$ cat src/rtl/bcd_trigger_counter.sv
// rtl/bcd_trigger_counter.sv - packed-BCD trigger counter with rippled carry and refresh-latched display
module bcd_trigger_counter #(
    parameter int DIGITS = 6
) (
    input  logic                  clk,
    input  logic                  reset,
    input  logic                  inc_clk,
    input  logic [DIGITS-1:0]     trigger,
    input  logic                  ref_clk,
    output logic [4*DIGITS-1:0]   count_out,
    output logic                  busy,
    output logic                  ref_done,
    output logic                  overflow,
    output logic                  missed
);

    typedef enum logic [0:0] {
        IDLE   = 1'b0,
        RIPPLE = 1'b1
    } state_t;

    // Index of the most significant digit; the ripple ends after processing it.
    localparam logic [3:0] LAST_IDX = 4'(DIGITS - 1);

    state_t                state_q,       state_d;
    logic [4*DIGITS-1:0]   work_q,        work_d;
    logic [DIGITS-1:0]     mask_q,        mask_d;
    logic [3:0]            idx_q,         idx_d;
    logic                  carry_q,       carry_d;
    logic                  ref_pending_q, ref_pending_d;
    logic [4*DIGITS-1:0]   count_q,       count_d;
    logic                  ref_done_q,    ref_done_d;
    logic                  overflow_q,    overflow_d;
    logic                  missed_q,      missed_d;

    logic [3:0]            cur_digit;
    logic                  cur_mask;
    logic [4:0]            digit_sum;
    logic                  digit_wrap;
    logic [3:0]            next_digit;

    // Select the digit and mask bit currently addressed by the ripple index.
    always_comb begin
        cur_digit = '0;
        cur_mask  = 1'b0;
        for (int i = 0; i < DIGITS; i++) begin
            if (idx_q == 4'(i)) begin
                cur_digit = work_q[4*i +: 4];
                cur_mask  = mask_q[i];
            end
        end
    end

    // One BCD digit add: digit + request + incoming carry never exceeds 11.
    assign digit_sum  = {1'b0, cur_digit} + {4'b0000, cur_mask} + {4'b0000, carry_q};
    assign digit_wrap = (digit_sum >= 5'd10);
    assign next_digit = digit_wrap ? 4'(digit_sum - 5'd10) : digit_sum[3:0];

    // Next-state logic: ripple sequencing, refresh copy/deferral and sticky flags.
    always_comb begin
        state_d       = state_q;
        work_d        = work_q;
        mask_d        = mask_q;
        idx_d         = idx_q;
        carry_d       = carry_q;
        ref_pending_d = ref_pending_q;
        count_d       = count_q;
        ref_done_d    = 1'b0;
        overflow_d    = overflow_q;
        missed_d      = missed_q;

        case (state_q)
            IDLE: begin
                // The copy takes the pre-increment value when inc and ref coincide.
                if (ref_clk || ref_pending_q) begin
                    count_d       = work_q;
                    ref_done_d    = 1'b1;
                    ref_pending_d = 1'b0;
                end
                // An all-zero mask still walks every digit so busy timing is fixed.
                if (inc_clk) begin
                    mask_d  = trigger;
                    idx_d   = 4'd0;
                    carry_d = 1'b0;
                    state_d = RIPPLE;
                end
            end

            RIPPLE: begin
                for (int i = 0; i < DIGITS; i++) begin
                    if (idx_q == 4'(i)) begin
                        work_d[4*i +: 4] = next_digit;
                    end
                end
                if (idx_q == LAST_IDX) begin
                    // Carry out of the top digit is dropped: count wraps modulo 10^DIGITS.
                    carry_d    = 1'b0;
                    overflow_d = overflow_q | digit_wrap;
                    state_d    = IDLE;
                end else begin
                    carry_d = digit_wrap;
                    idx_d   = idx_q + 4'd1;
                end
                // The display must not show a half-rippled value; defer the copy.
                if (ref_clk) begin
                    ref_pending_d = 1'b1;
                end
                // A new increment cannot be queued; the ripple in flight is untouched.
                if (inc_clk) begin
                    missed_d = 1'b1;
                end
            end

            default: begin
                state_d = IDLE;
            end
        endcase
    end

    // State register with synchronous reset; reset aborts any ripple in flight.
    always_ff @(posedge clk) begin
        if (reset) begin
            state_q       <= IDLE;
            work_q        <= '0;
            mask_q        <= '0;
            idx_q         <= '0;
            carry_q       <= 1'b0;
            ref_pending_q <= 1'b0;
            count_q       <= '0;
            ref_done_q    <= 1'b0;
            overflow_q    <= 1'b0;
            missed_q      <= 1'b0;
        end else begin
            state_q       <= state_d;
            work_q        <= work_d;
            mask_q        <= mask_d;
            idx_q         <= idx_d;
            carry_q       <= carry_d;
            ref_pending_q <= ref_pending_d;
            count_q       <= count_d;
            ref_done_q    <= ref_done_d;
            overflow_q    <= overflow_d;
            missed_q      <= missed_d;
        end
    end

    assign count_out = count_q;
    assign busy      = (state_q == RIPPLE);
    assign ref_done  = ref_done_q;
    assign overflow  = overflow_q;
    assign missed    = missed_q;

endmodule

$ cat config.mk
export PLATFORM = ihp-sg13g2
export DESIGN_NAME = bcd_trigger_counter
export DESIGN_NICKNAME = d
export VERILOG_FILES = /design/src/rtl/bcd_trigger_counter.sv
export SDC_FILE = /design/constraint.sdc
export NUM_CORES = 1
export LEC_CHECK = 0
export BUFFER_PORTS_ARGS = -buffer_cell sg13g2_buf_4
export CORE_AREA = 20 20 144 160
export CTS_CLUSTER_DIAMETER = 50
export DETAILED_ROUTE_END_ITERATION = 7
export DIE_AREA = 0 0 164 180
export PLACE_DENSITY = 0.51
export SYNTH_ARGS = -nofsm -noshare
export SYNTH_HDL_FRONTEND = slang
export SYNTH_SLANG_ARGS = --single-unit
$ cat constraint.sdc
create_clock -name clk -period 4.2 [get_ports clk]
set_input_delay 0.42 -clock clk [delete_from_list [all_inputs] [get_ports clk]]
set_output_delay 0.42 -clock clk [all_outputs]
set_load 0.01 [all_outputs]
==> results of run 1 <==
worst max-delay path, stage by stage, from the launching register on:
cell,delay [ns]
dfrbpq_1,0.18
buf_1,0.14
buf_1,0.18
nor2b_2,0.18
a21o_1,0.13
a22oi_1,0.11
o21ai_1,0.27
a21oi_1,0.13
o21ai_1,0.35
o21ai_1,0.13
layer usage:
layer   vias up  track usage  share of wire
Metal1     1450            -              -
Metal4        0      0.00269          0.027
Metal3       41       0.0841           0.42
Metal5        -            0              0
Metal2     1167        0.135           0.55
sequential cells by signal, indices dropped and copies added, names as in the netlist:
register / flops
work_q: 24
mask_q: 6
ref_pending_q: 1
ref_done: 1
missed: 1
count_out: 24
busy: 1
idx_q: 4
carry_q: 1
overflow: 1
how the worst min path moves through the flow:
stage | depth (start not counted) | slack, ns | end | startpoint
2_1_floorplan | 2 | 0.28 | mask_q[1]$_SDFFE_PP0P_ | mask_q[1]$_SDFFE_PP0P_
3_3_place_gp | 2 | 0.27 | missed$_SDFFE_PP0P_ | missed$_SDFFE_PP0P_
3_5_place_dp | 2 | 0.28 | missed$_SDFFE_PP0P_ | missed$_SDFFE_PP0P_
4_1_cts | 2 | 0.23 | work_q[16]$_SDFFE_PP0P_ | reset
5_1_grt | 2 | 0.22 | work_q[16]$_SDFFE_PP0P_ | reset
6_report | 2 | 0.25 | work_q[16]$_SDFFE_PP0P_ | reset
where the power goes:
group / internal, mW / switching [mW]
Combinational: 0.0327 / 0.0623
Sequential: 0.841 / 0.00650
Clock: 0.287 / 0.166
area by class of cell:
| class | count | area (um2) | share of cell area |
|---|---|---|---|
| Sequential cell | 64 | 3140 | 0.439 |
| Multi-Input combinational cell | 260 | 2400 | 0.336 |
| Timing Repair Buffer | 62 | 719 | 0.101 |
| Tie cell | 64 | 464 | 0.0650 |
| Clock buffer | 17 | 392 | 0.0549 |
| Inverter | 6 | 32.7 | 0.00457 |
layout by cell type, fill, tap and decap left out, drive strengths merged:
master	Yosys	routed
nor3	18	18
nor2b	7	7
buf	24	79
and3	3	3
a21oi	54	54
tiehi	1	64
or2	4	4
xnor2	2	2
a221oi	4	4
a22oi	6	6
mux2	7	7
nand3	15	15
inv	6	6
nor4	2	2
xor2	1	1
and2	5	5
and4	1	1
dfrbpq	64	64
or3	2	2
nand2	69	69
a21o	3	3
or4	1	1
nor2	25	25
o21ai	23	23
nand2b	3	3
nand3b	5	5
logic make-up after synthesis:
kind of cell,count (synthesis),share of synthesized area
AND/OR/NAND/NOR,160,0.230
AO/OA/AOI/OAI,90,0.154
flip-flops,64,0.540
buffers and inverters,30,0.0459
multiplexers,7,0.0219
XOR/XNOR,3,0.00749
other,1,0.00125
==> metrics.md, run 1 <==
| Metric | Value |
|---|---|
| Clock Pin Slew Worst Setup and Hold Paths | `0.03 ns` |
| Port Buffer Count | `37` |
| Internal reg-to-reg setup slack | `2.26 ns` |
| DP HPWL | `8910 um` |
| Syn-to-layout area delta | `22.9%` |
| Top post-synthesis cells by area | `dfrbpq_1 54%, nand2_1 8.6%, a21oi_1 7.5%` |
| Sequential area share after synthesis | `0.540` |
| Fin nets | `485` |
| Worst hold path class | `input port to flop` |
| First-pass iteration count of the detailed router | `4` |
| Most frequent cells after synthesis | `69 x nand2_1, 64 x dfrbpq_1, 48 x a21oi_1, 24 x nor2_1, 23 x o21ai_1` |
| Avg Inst Size Synth | `16.4 um2` |
| Max VDD drop | `2.22 mV` |
| Synth cell types | `32` |
| Seq cells post-synth | `64` |
| Worst hold margin | `0.247 ns` |
| Worst R2R Path Depth | `9` |
| Remaining antenna violation count | `0` |
| Remaining global-route overflow | `0` |
| Initial antenna violation count | `0` |
| Clock Sinks | `64` |
| Cells after Synth | `355` |
| Routed WL | `11100 um` |
| FMAX | `514 MHz` |
| Diode count | `0` |
| Tap Count | `0` |
| H-tree Lvls | `4` |
| Leakage | `634 nW` |
| TritonCTS clock tree | `built` |
| Fin Setup TNS | `0 ns` |
| RSZ-0062 raised after global routing | `no` |
| Clock Tree Root | `buf_4` |
| Post-cts sizing count | `0` |
| Worst slew margin | `0.767` |
| Max-fanout violation count | `1` |
| Core area | `0.0169 mm2` |
| Overall Global Routing Usage | `0.0542` |
| Largest area contributor in the netlist | `dfrbpq_1` |
| Rows | `36` |
| Crit path DAT | `2.14 ns` |
| Via count | `2658` |
| Post CTS Setup Buffer Count | `0` |
| Critical Path Source Type | `flop` |
| Endpoints failing hold | `0` |
| Inst Count DP | `456` |
| Area post-placement | `0.00675 mm2` |
| Vias in the first global route | `2749` |
| Largest net degree at the start of global routing | `17` |
| Final setup vio count | `0` |
| Slew Limit Fails | `0` |
| Wire per inst | `23.5 um` |
| Fin util | `0.424` |
| Synth Cell Area | `0.00581 mm2` |
| CP Class | `flop to flop` |
| Warnings, synthesis | `1` |
| Die ar. | `0.0295 mm2` |
| DRC errors left | `0` |
| Clock latency at the later pin of the worst-skew pair | `0.33 ns` |
| Crit path required time | `4.40 ns` |
| I/O pins | `38` |
| Fillers | `1071` |
| Pwr/cell area | `195 mW/mm2` |
| Worst flop-to-flop path startpoint | `idx_q[1]$_SDFFE_PP0P_` |
| Starting density of the core | `0.345` |
| First-pass GRT wire length | `17700 um` |
| Initial DRC count | `116` |
| Final setup skew | `0.00192 ns` |
| Setup slack at placement | `2.30 ns` |
| Critical Path Fanout Max | `8` |
| Worst setup margin | `2.26 ns` |
| Slew @ Worst Pin | `0.585 ns` |
| Metal2 WL | `6130 um` |
| Failing checks | `fanout limit` |
| Crit. End Element | `flop` |
| Bufs on Longest Clock Path | `2` |
| Top_reg_cell synth | `dfrbpq_1` |
| Layout cell share with drive strength beyond 1 | `0.131` |
| Top-count cell post-synth | `nand2_1` |
| Max cap viols | `0` |
| Worst setup endpoint | `work_q[11]$_SDFFE_PP0P_` |
| Total power | `1.40 mW` |
| Finished Cell Area | `0.00715 mm2` |
| FF-to-FF End | `work_q[11]$_SDFFE_PP0P_` |
| Top-area cell type share of the netlist area | `0.540` |
| Fin crit share | `0.463` |
| Routability congestion estimate from global placement | `0.479` |
| Via density | `5.62` |
| Crit. Startpoint | `idx_q[1]$_SDFFE_PP0P_` |
| DIE HEIGHT | `180 um` |
| Routed Metal3 length | `4700 um` |
| WL Metal4 | `297 um` |
| Die Wd | `164 um` |
| Status | `finished with violations` |
| Hold-fix buffers, CTS | `0` |
| Num CTS Buffers | `17` |
| Finished Layout Cells | `473` |
| Final min period | `1.94 ns` |
Note: power is estimated with default switching activity, not from simulation.
==> run 2: changes to the inputs <==
==> constraint.sdc (replaced) <==
create_clock -name clk -period 1.8 [get_ports clk]
set_input_delay 0.18 -clock clk [delete_from_list [all_inputs] [get_ports clk]]
set_output_delay 0.18 -clock clk [all_outputs]
set_load 0.01 [all_outputs]
==> run 2 against run 1 <==
Largest cell class unchanged. Clock-buffer cell count unchanged. Sequential share of layout area down 1.0 points. First-iteration DRC count shrank 22%. Non-clock buffer count grew 17. Largest power group unchanged. The flow still finishes with violations (fanout limit). Register-to-register slack lost 2.1 ns. Critical path type unchanged.
==> metrics.md, run 2 (synthesis results as in run 1) <==
| Metric | Value |
|---|---|
| First-pass iteration count of the detailed router | `4` |
| Starting density of the core | `0.345` |
| Rows | `36` |
| Critical Path Fanout Max | `8` |
| Setup slack at placement | `0.0406 ns` |
| Endpoints failing hold | `0` |
| Routability congestion estimate from global placement | `0.482` |
| Layout cell share with drive strength beyond 1 | `0.139` |
| Vias in the first global route | `2728` |
| Initial DRC count | `90` |
| Cell Chain, Critical Path | `buf_1 > a21oi_1 > nor2_1 > a221oi_1 > buf_1 > nand2_1 > and4_1 > or4_1 > buf_4 > a21oi_2` |
| Crit. End Element | `flop` |
| Clock Pin Slew Worst Setup and Hold Paths | `0.03 ns` |
| Final min period | `1.64 ns` |
| Routed WL | `11200 um` |
| Worst hold path class | `input port to flop` |
| Die ar. | `0.0295 mm2` |
| Buffers & Inverters on Critical Path | `3` |
| Crit path DAT | `1.86 ns` |
| Worst slew margin | `0.847` |
| First-pass GRT wire length | `17700 um` |
| Syn-to-layout area delta | `25.9%` |
| Leakage | `627 nW` |
| CP most frequent cell | `buf_1` |
| Crit path required time | `2.01 ns` |
| TritonCTS clock tree | `built` |
| Tap Count | `0` |
| Overall Global Routing Usage | `0.0531` |
| Remaining antenna violation count | `0` |
| Initial antenna violation count | `0` |
| Slew Limit Fails | `0` |
| Critical Path Max Stage Delay | `0.23 ns` |
| Pwr/cell area | `447 mW/mm2` |
| Max cap viols | `0` |
| FMAX | `608 MHz` |
| Via density | `5.55` |
| Fin nets | `502` |
| Fin Setup TNS | `0 ns` |
| Largest net degree at the start of global routing | `17` |
| Fin crit share | `0.913` |
| Num CTS Buffers | `17` |
| Bufs on Longest Clock Path | `2` |
| Final setup skew | `0.00722 ns` |
| Port Buffer Count | `37` |
| Commonest cells after routing, fill and taps aside | `69 x nand2_1, 64 x dfrbpq_1, 64 x tiehi, 47 x a21oi_1, 39 x buf_4` |
| Die Wd | `164 um` |
| I/O pins | `38` |
| Diode count | `0` |
| Max-fanout violation count | `1` |
| Clock latency at the later pin of the worst-skew pair | `0.33 ns` |
| Failing checks | `fanout limit` |
| Critical Path Source Type | `flop` |
| Clock Sinks | `64` |
| Wire per inst | `22.8 um` |
| Worst setup margin | `0.156 ns` |
| DIE HEIGHT | `180 um` |
| Remaining global-route overflow | `0` |
| CP max stage cell | `dfrbpq_1` |
| Max VDD drop | `13.8 mV` |
| DP HPWL | `8890 um` |
| RSZ-0062 raised after global routing | `no` |
| Top delay family on crit path | `simple AND/OR/NAND/NOR gates` |
| Status | `finished with violations` |
| Finished Layout Cells | `490` |
| Inst Count DP | `463` |
| Clock Tree Root | `buf_4` |
| Final setup vio count | `0` |
| Core area | `0.0169 mm2` |
| DRC errors left | `0` |
| Via count | `2719` |
| Most common cell after layout, fill and taps aside | `nand2_1` |
| H-tree Lvls | `4` |
| Slew @ Worst Pin | `0.384 ns` |
| CP Class | `flop to flop` |
[run 2: cell count changes in the layout (fill, tap and decap cells not counted)]
| cell | delta |
|---|---|
| a21oi_1 | -1 |
| a21oi_2 | +1 |
| buf_1 | +9 |
| buf_2 | +4 |
| buf_4 | +1 |
| dlygate4sd3_1 | +3 |
[run 2: per-stage QoR]
step	cell area, um2	power (mW)	hold WS [ns]	utilization
6_report	7320	3.27	0.0193	0.434
5_1_grt	7320	3.39	0.00315	0.434
4_1_cts	7200	3.29	0.00233	0.427
3_5_place_dp	6810	2.22	0.280	0.404
3_3_place_gp	6810	2.22	0.275	0.404
2_1_floorplan	6270	2.15	0.276	-
[run 2: worst min-delay path: cells and delay by family]
family | cells | cell delay (ns)
compound gates | 1 | 0.05
simple gates | 1 | 0.03
buf+inv | 1 | 0.06
[run 2: repair_timing]
action / CTS / global route
hold endpoints to repair: 0 / 5
hold buffers: 0 / 3
setup buffers: 0 / 7
resized for setup: 0 / 4
setup endpoints to repair: 0 / 17
[run 2: path summary, 6_finish.rpt]
check	from	to	slack [ns]	cells past startpoint
hold / removal	trigger[4]	mask_q[4]$_SDFFE_PP0P_	0.02	3
setup / recovery	idx_q[0]$_SDFFE_PP0P_	work_q[22]$_SDFFE_PP0P_	0.16	10
hold reg to reg	missed$_SDFFE_PP0P_	missed$_SDFFE_PP0P_	0.29	2
setup reg to reg	idx_q[0]$_SDFFE_PP0P_	work_q[22]$_SDFFE_PP0P_	0.16	10
[run 2: routing by layer]
metal	global-route usage	wire, um	part of all wire	up-vias
Metal1	-	-	-	1483
Metal3	0.0834	4780	0.43	31
Metal5	0	0	0	-
Metal2	0.134	6180	0.55	1205
Metal4	0	205	0.018	0
[run 2: power breakdown]
group | internal [mW] | switching (mW)
clock network | 0.668 | 0.385
registers | 1.96 | 0.0158
logic | 0.0909 | 0.149
[run 2: cell type report]
type                            count  area (um2)
Fill cell                        1051        9540
Sequential cell                    64        3140
Multi-Input combinational cell    260        2410
Timing Repair Buffer               79         884
Tie cell                           64         464
Clock buffer                       17         392
Inverter                            6        32.7
==> run 3: changes to the inputs <==
--- a/config.mk
+++ b/config.mk
@@ -5,12 +5,12 @@
 export SDC_FILE = /design/constraint.sdc
 export NUM_CORES = 1
 export LEC_CHECK = 0
-export BUFFER_PORTS_ARGS = -buffer_cell sg13g2_buf_4
 export CORE_AREA = 20 20 144 160
 export CTS_CLUSTER_DIAMETER = 50
 export DETAILED_ROUTE_END_ITERATION = 7
 export DIE_AREA = 0 0 164 180
-export PLACE_DENSITY = 0.51
+export DONT_BUFFER_PORTS = 1
+export PLACE_DENSITY = 0.49
 export SYNTH_ARGS = -nofsm -noshare
 export SYNTH_HDL_FRONTEND = slang
 export SYNTH_SLANG_ARGS = --single-unit
==> run 3 against run 2 <==
The flow still finishes with violations (fanout limit). First-iteration DRC count increased by 24%. Die area unchanged. Register-to-register slack got worse by 0.06 ns. Final area decreased by 5.9%. Largest cell class unchanged.
==> metrics.md, run 3 (synthesis results as in run 1) <==
| Metric | Value |
|---|---|
| Remaining global-route overflow | `0` |
| Most common cell after layout, fill and taps aside | `nand2_1` |
| Rows | `36` |
| Max-fanout violation count | `1` |
| Failing checks | `fanout limit` |
| Commonest cells after routing, fill and taps aside | `69 x nand2_1, 64 x dfrbpq_1, 64 x tiehi, 48 x a21oi_1, 39 x buf_1` |
| Fin Setup TNS | `0 ns` |
| Clock Tree Root | `buf_4` |
| Top Metal Used | `Metal5` |
| First-pass iteration count of the detailed router | `4` |
| Die ar. | `0.0295 mm2` |
| Worst setup margin | `0.0968 ns` |
| Initial DRC count | `112` |
| CP max stage cell | `or4_2` |
| TritonCTS clock tree | `built` |
| DIE HEIGHT | `180 um` |
| Metal2 WL | `6710 um` |
| DRC errors left | `0` |
| Status | `finished with violations` |
| Starting density of the core | `0.345` |
| Clock share of power | `0.325` |
| Via density | `5.82` |
| Critical Path Fanout Max | `8` |
| Clock Sinks | `64` |
| Crit path required time | `2.01 ns` |
| Clock Pin Slew Worst Setup and Hold Paths | `0.03 ns` |
| Wire per inst | `26.0 um` |
| Syn-to-layout area delta | `18.4%` |
| Port Buffer Count | `0` |
| Core area | `0.0169 mm2` |
| Crit path DAT | `1.91 ns` |
| Cell Chain, Critical Path | `buf_1 > nor2b_2 > a21o_1 > a22oi_1 > o21ai_1 > buf_1 > a22oi_1 > or4_2 > a21oi_2` |
| WL Metal4 | `119 um` |
| Top delay family on crit path | `compound AO/OA/AOI/OAI gates` |
| I/O pins | `38` |
| Switching fraction of total power | `0.172` |
| Largest net degree at the start of global routing | `47` |
| Initial antenna violation count | `0` |
| Worst hold margin | `0.0482 ns` |
| Slew Limit Fails | `0` |
| Final setup vio count | `0` |
| Total power | `3.28 mW` |
| Via count | `2683` |
| Fin nets | `473` |
| Endpoints failing hold | `0` |
| Routability congestion estimate from global placement | `0.475` |
| Overall Global Routing Usage | `0.0565` |
| Part of the power in registers | `0.605` |
| Combinational power share | `0.071` |
| Max VDD drop | `4.62 mV` |
| Routed Metal3 length | `5140 um` |
| Slew @ Worst Pin | `0.404 ns` |
| Vias in the first global route | `2640` |
| Crit. End Element | `flop` |
| First-pass GRT wire length | `18300 um` |
| DP HPWL | `8720 um` |
| Worst hold path class | `input port to flop` |
| Die Wd | `164 um` |
| Leakage | `642 nW` |
| Routed WL | `12000 um` |
| Num CTS Buffers | `17` |
| RSZ-0062 raised after global routing | `no` |
| CP Class | `flop to flop` |
| Critical Path Max Stage Delay | `0.34 ns` |
| Max cap viols | `0` |
| P_int | `2.71 mW` |
| NetSw | `564 uW` |
| Setup slack at placement | `0.102 ns` |
| Fin crit share | `0.946` |
| Worst slew margin | `0.839` |
| H-tree Lvls | `4` |
| Remaining antenna violation count | `0` |
| Post CTS Setup Buffer Count | `0` |
| Diode count | `0` |
| Final min period | `1.70 ns` |
| Bufs on Longest Clock Path | `2` |
| Layout cell share with drive strength beyond 1 | `0.0607` |
| FMAX | `587 MHz` |
| Tap Count | `0` |
| Critical Path Source Type | `flop` |
| Final setup skew | `0.00589 ns` |
| Buffers & Inverters on Critical Path | `2` |
| Pwr/cell area | `476 mW/mm2` |
| Clock latency at the later pin of the worst-skew pair | `0.33 ns` |
-- run 3: cell types whose count changed in the layout (fill, tap and decap cells not counted) --
| cell | delta |
|---|---|
| buf_4 | -37 |
| dlygate4sd3_1 | +6 |
| buf_1 | +5 |
| buf_2 | -3 |
| a21oi_1 | +1 |
| a21oi_2 | -1 |
| or4_1 | -1 |
| or4_2 | +1 |
-- run 3: worst register-to-register path, stage by stage (launching register included) --
cell	delay, ns
dfrbpq_1	0.25
buf_1	0.16
nor2b_2	0.11
a21o_1	0.13
a22oi_1	0.11
o21ai_1	0.15
buf_1	0.15
a22oi_1	0.09
or4_2	0.34
a21oi_2	0.09
-- run 3: area by class of cell --
class                      instances  area [um2]
fill                            1082        9970
sequential                        64        3140
multi-input combinational        260        2400
tie                               64         464
timing repair buffer              50         454
clock buffer                      17         392
inverter                           6        32.7
-- run 3: repair_timing --
action	4_1_cts	5_1_grt
hold buffers	8	1
endpoints found under the setup margin	0	7
hold endpoints to repair	46	1
resized for setup	0	3
-- run 3: power groups by stage --
| stage | sequential [mW] | combinational [mW] | clock [mW] |
|---|---|---|---|
| after global routing | 1.98 | 0.262 | 1.16 |
| final | 1.98 | 0.232 | 1.06 |
| after floorplan | 1.99 | 0.160 | 0 |
| after global placement | 2.00 | 0.199 | 0 |
| after detailed placement | 2.00 | 0.201 | 0 |
| after CTS | 1.98 | 0.224 | 1.09 |
-- run 3: worst paths after layout --
kind	start	slack, ns	to	depth (start not counted)
setup / recovery	idx_q[2]$_SDFFE_PP0P_	0.1	work_q[10]$_SDFFE_PP0P_	9
hold / removal	reset	0.05	work_q[19]$_SDFFE_PP0P_	3
setup reg to reg	idx_q[2]$_SDFFE_PP0P_	0.1	work_q[10]$_SDFFE_PP0P_	9
hold reg to reg	mask_q[0]$_SDFFE_PP0P_	0.30	mask_q[0]$_SDFFE_PP0P_	2
-- run 3: metrics by stage --
stage | std cells | area, um2 | utilization
after floorplan | 418 | 6270 | -
after global placement | 427 | 6280 | 0.372
after detailed placement | 427 | 6280 | 0.372
after CTS | 452 | 6800 | 0.403
after global routing | 461 | 6880 | 0.408
final | 461 | 6880 | 0.408
-- run 3: routing by layer --
metal | global-route usage | vias up
Metal5 | 0 | -
Metal4 | 0 | 2
Metal3 | 0.0878 | 26
Metal2 | 0.144 | 1225
Metal1 | - | 1430
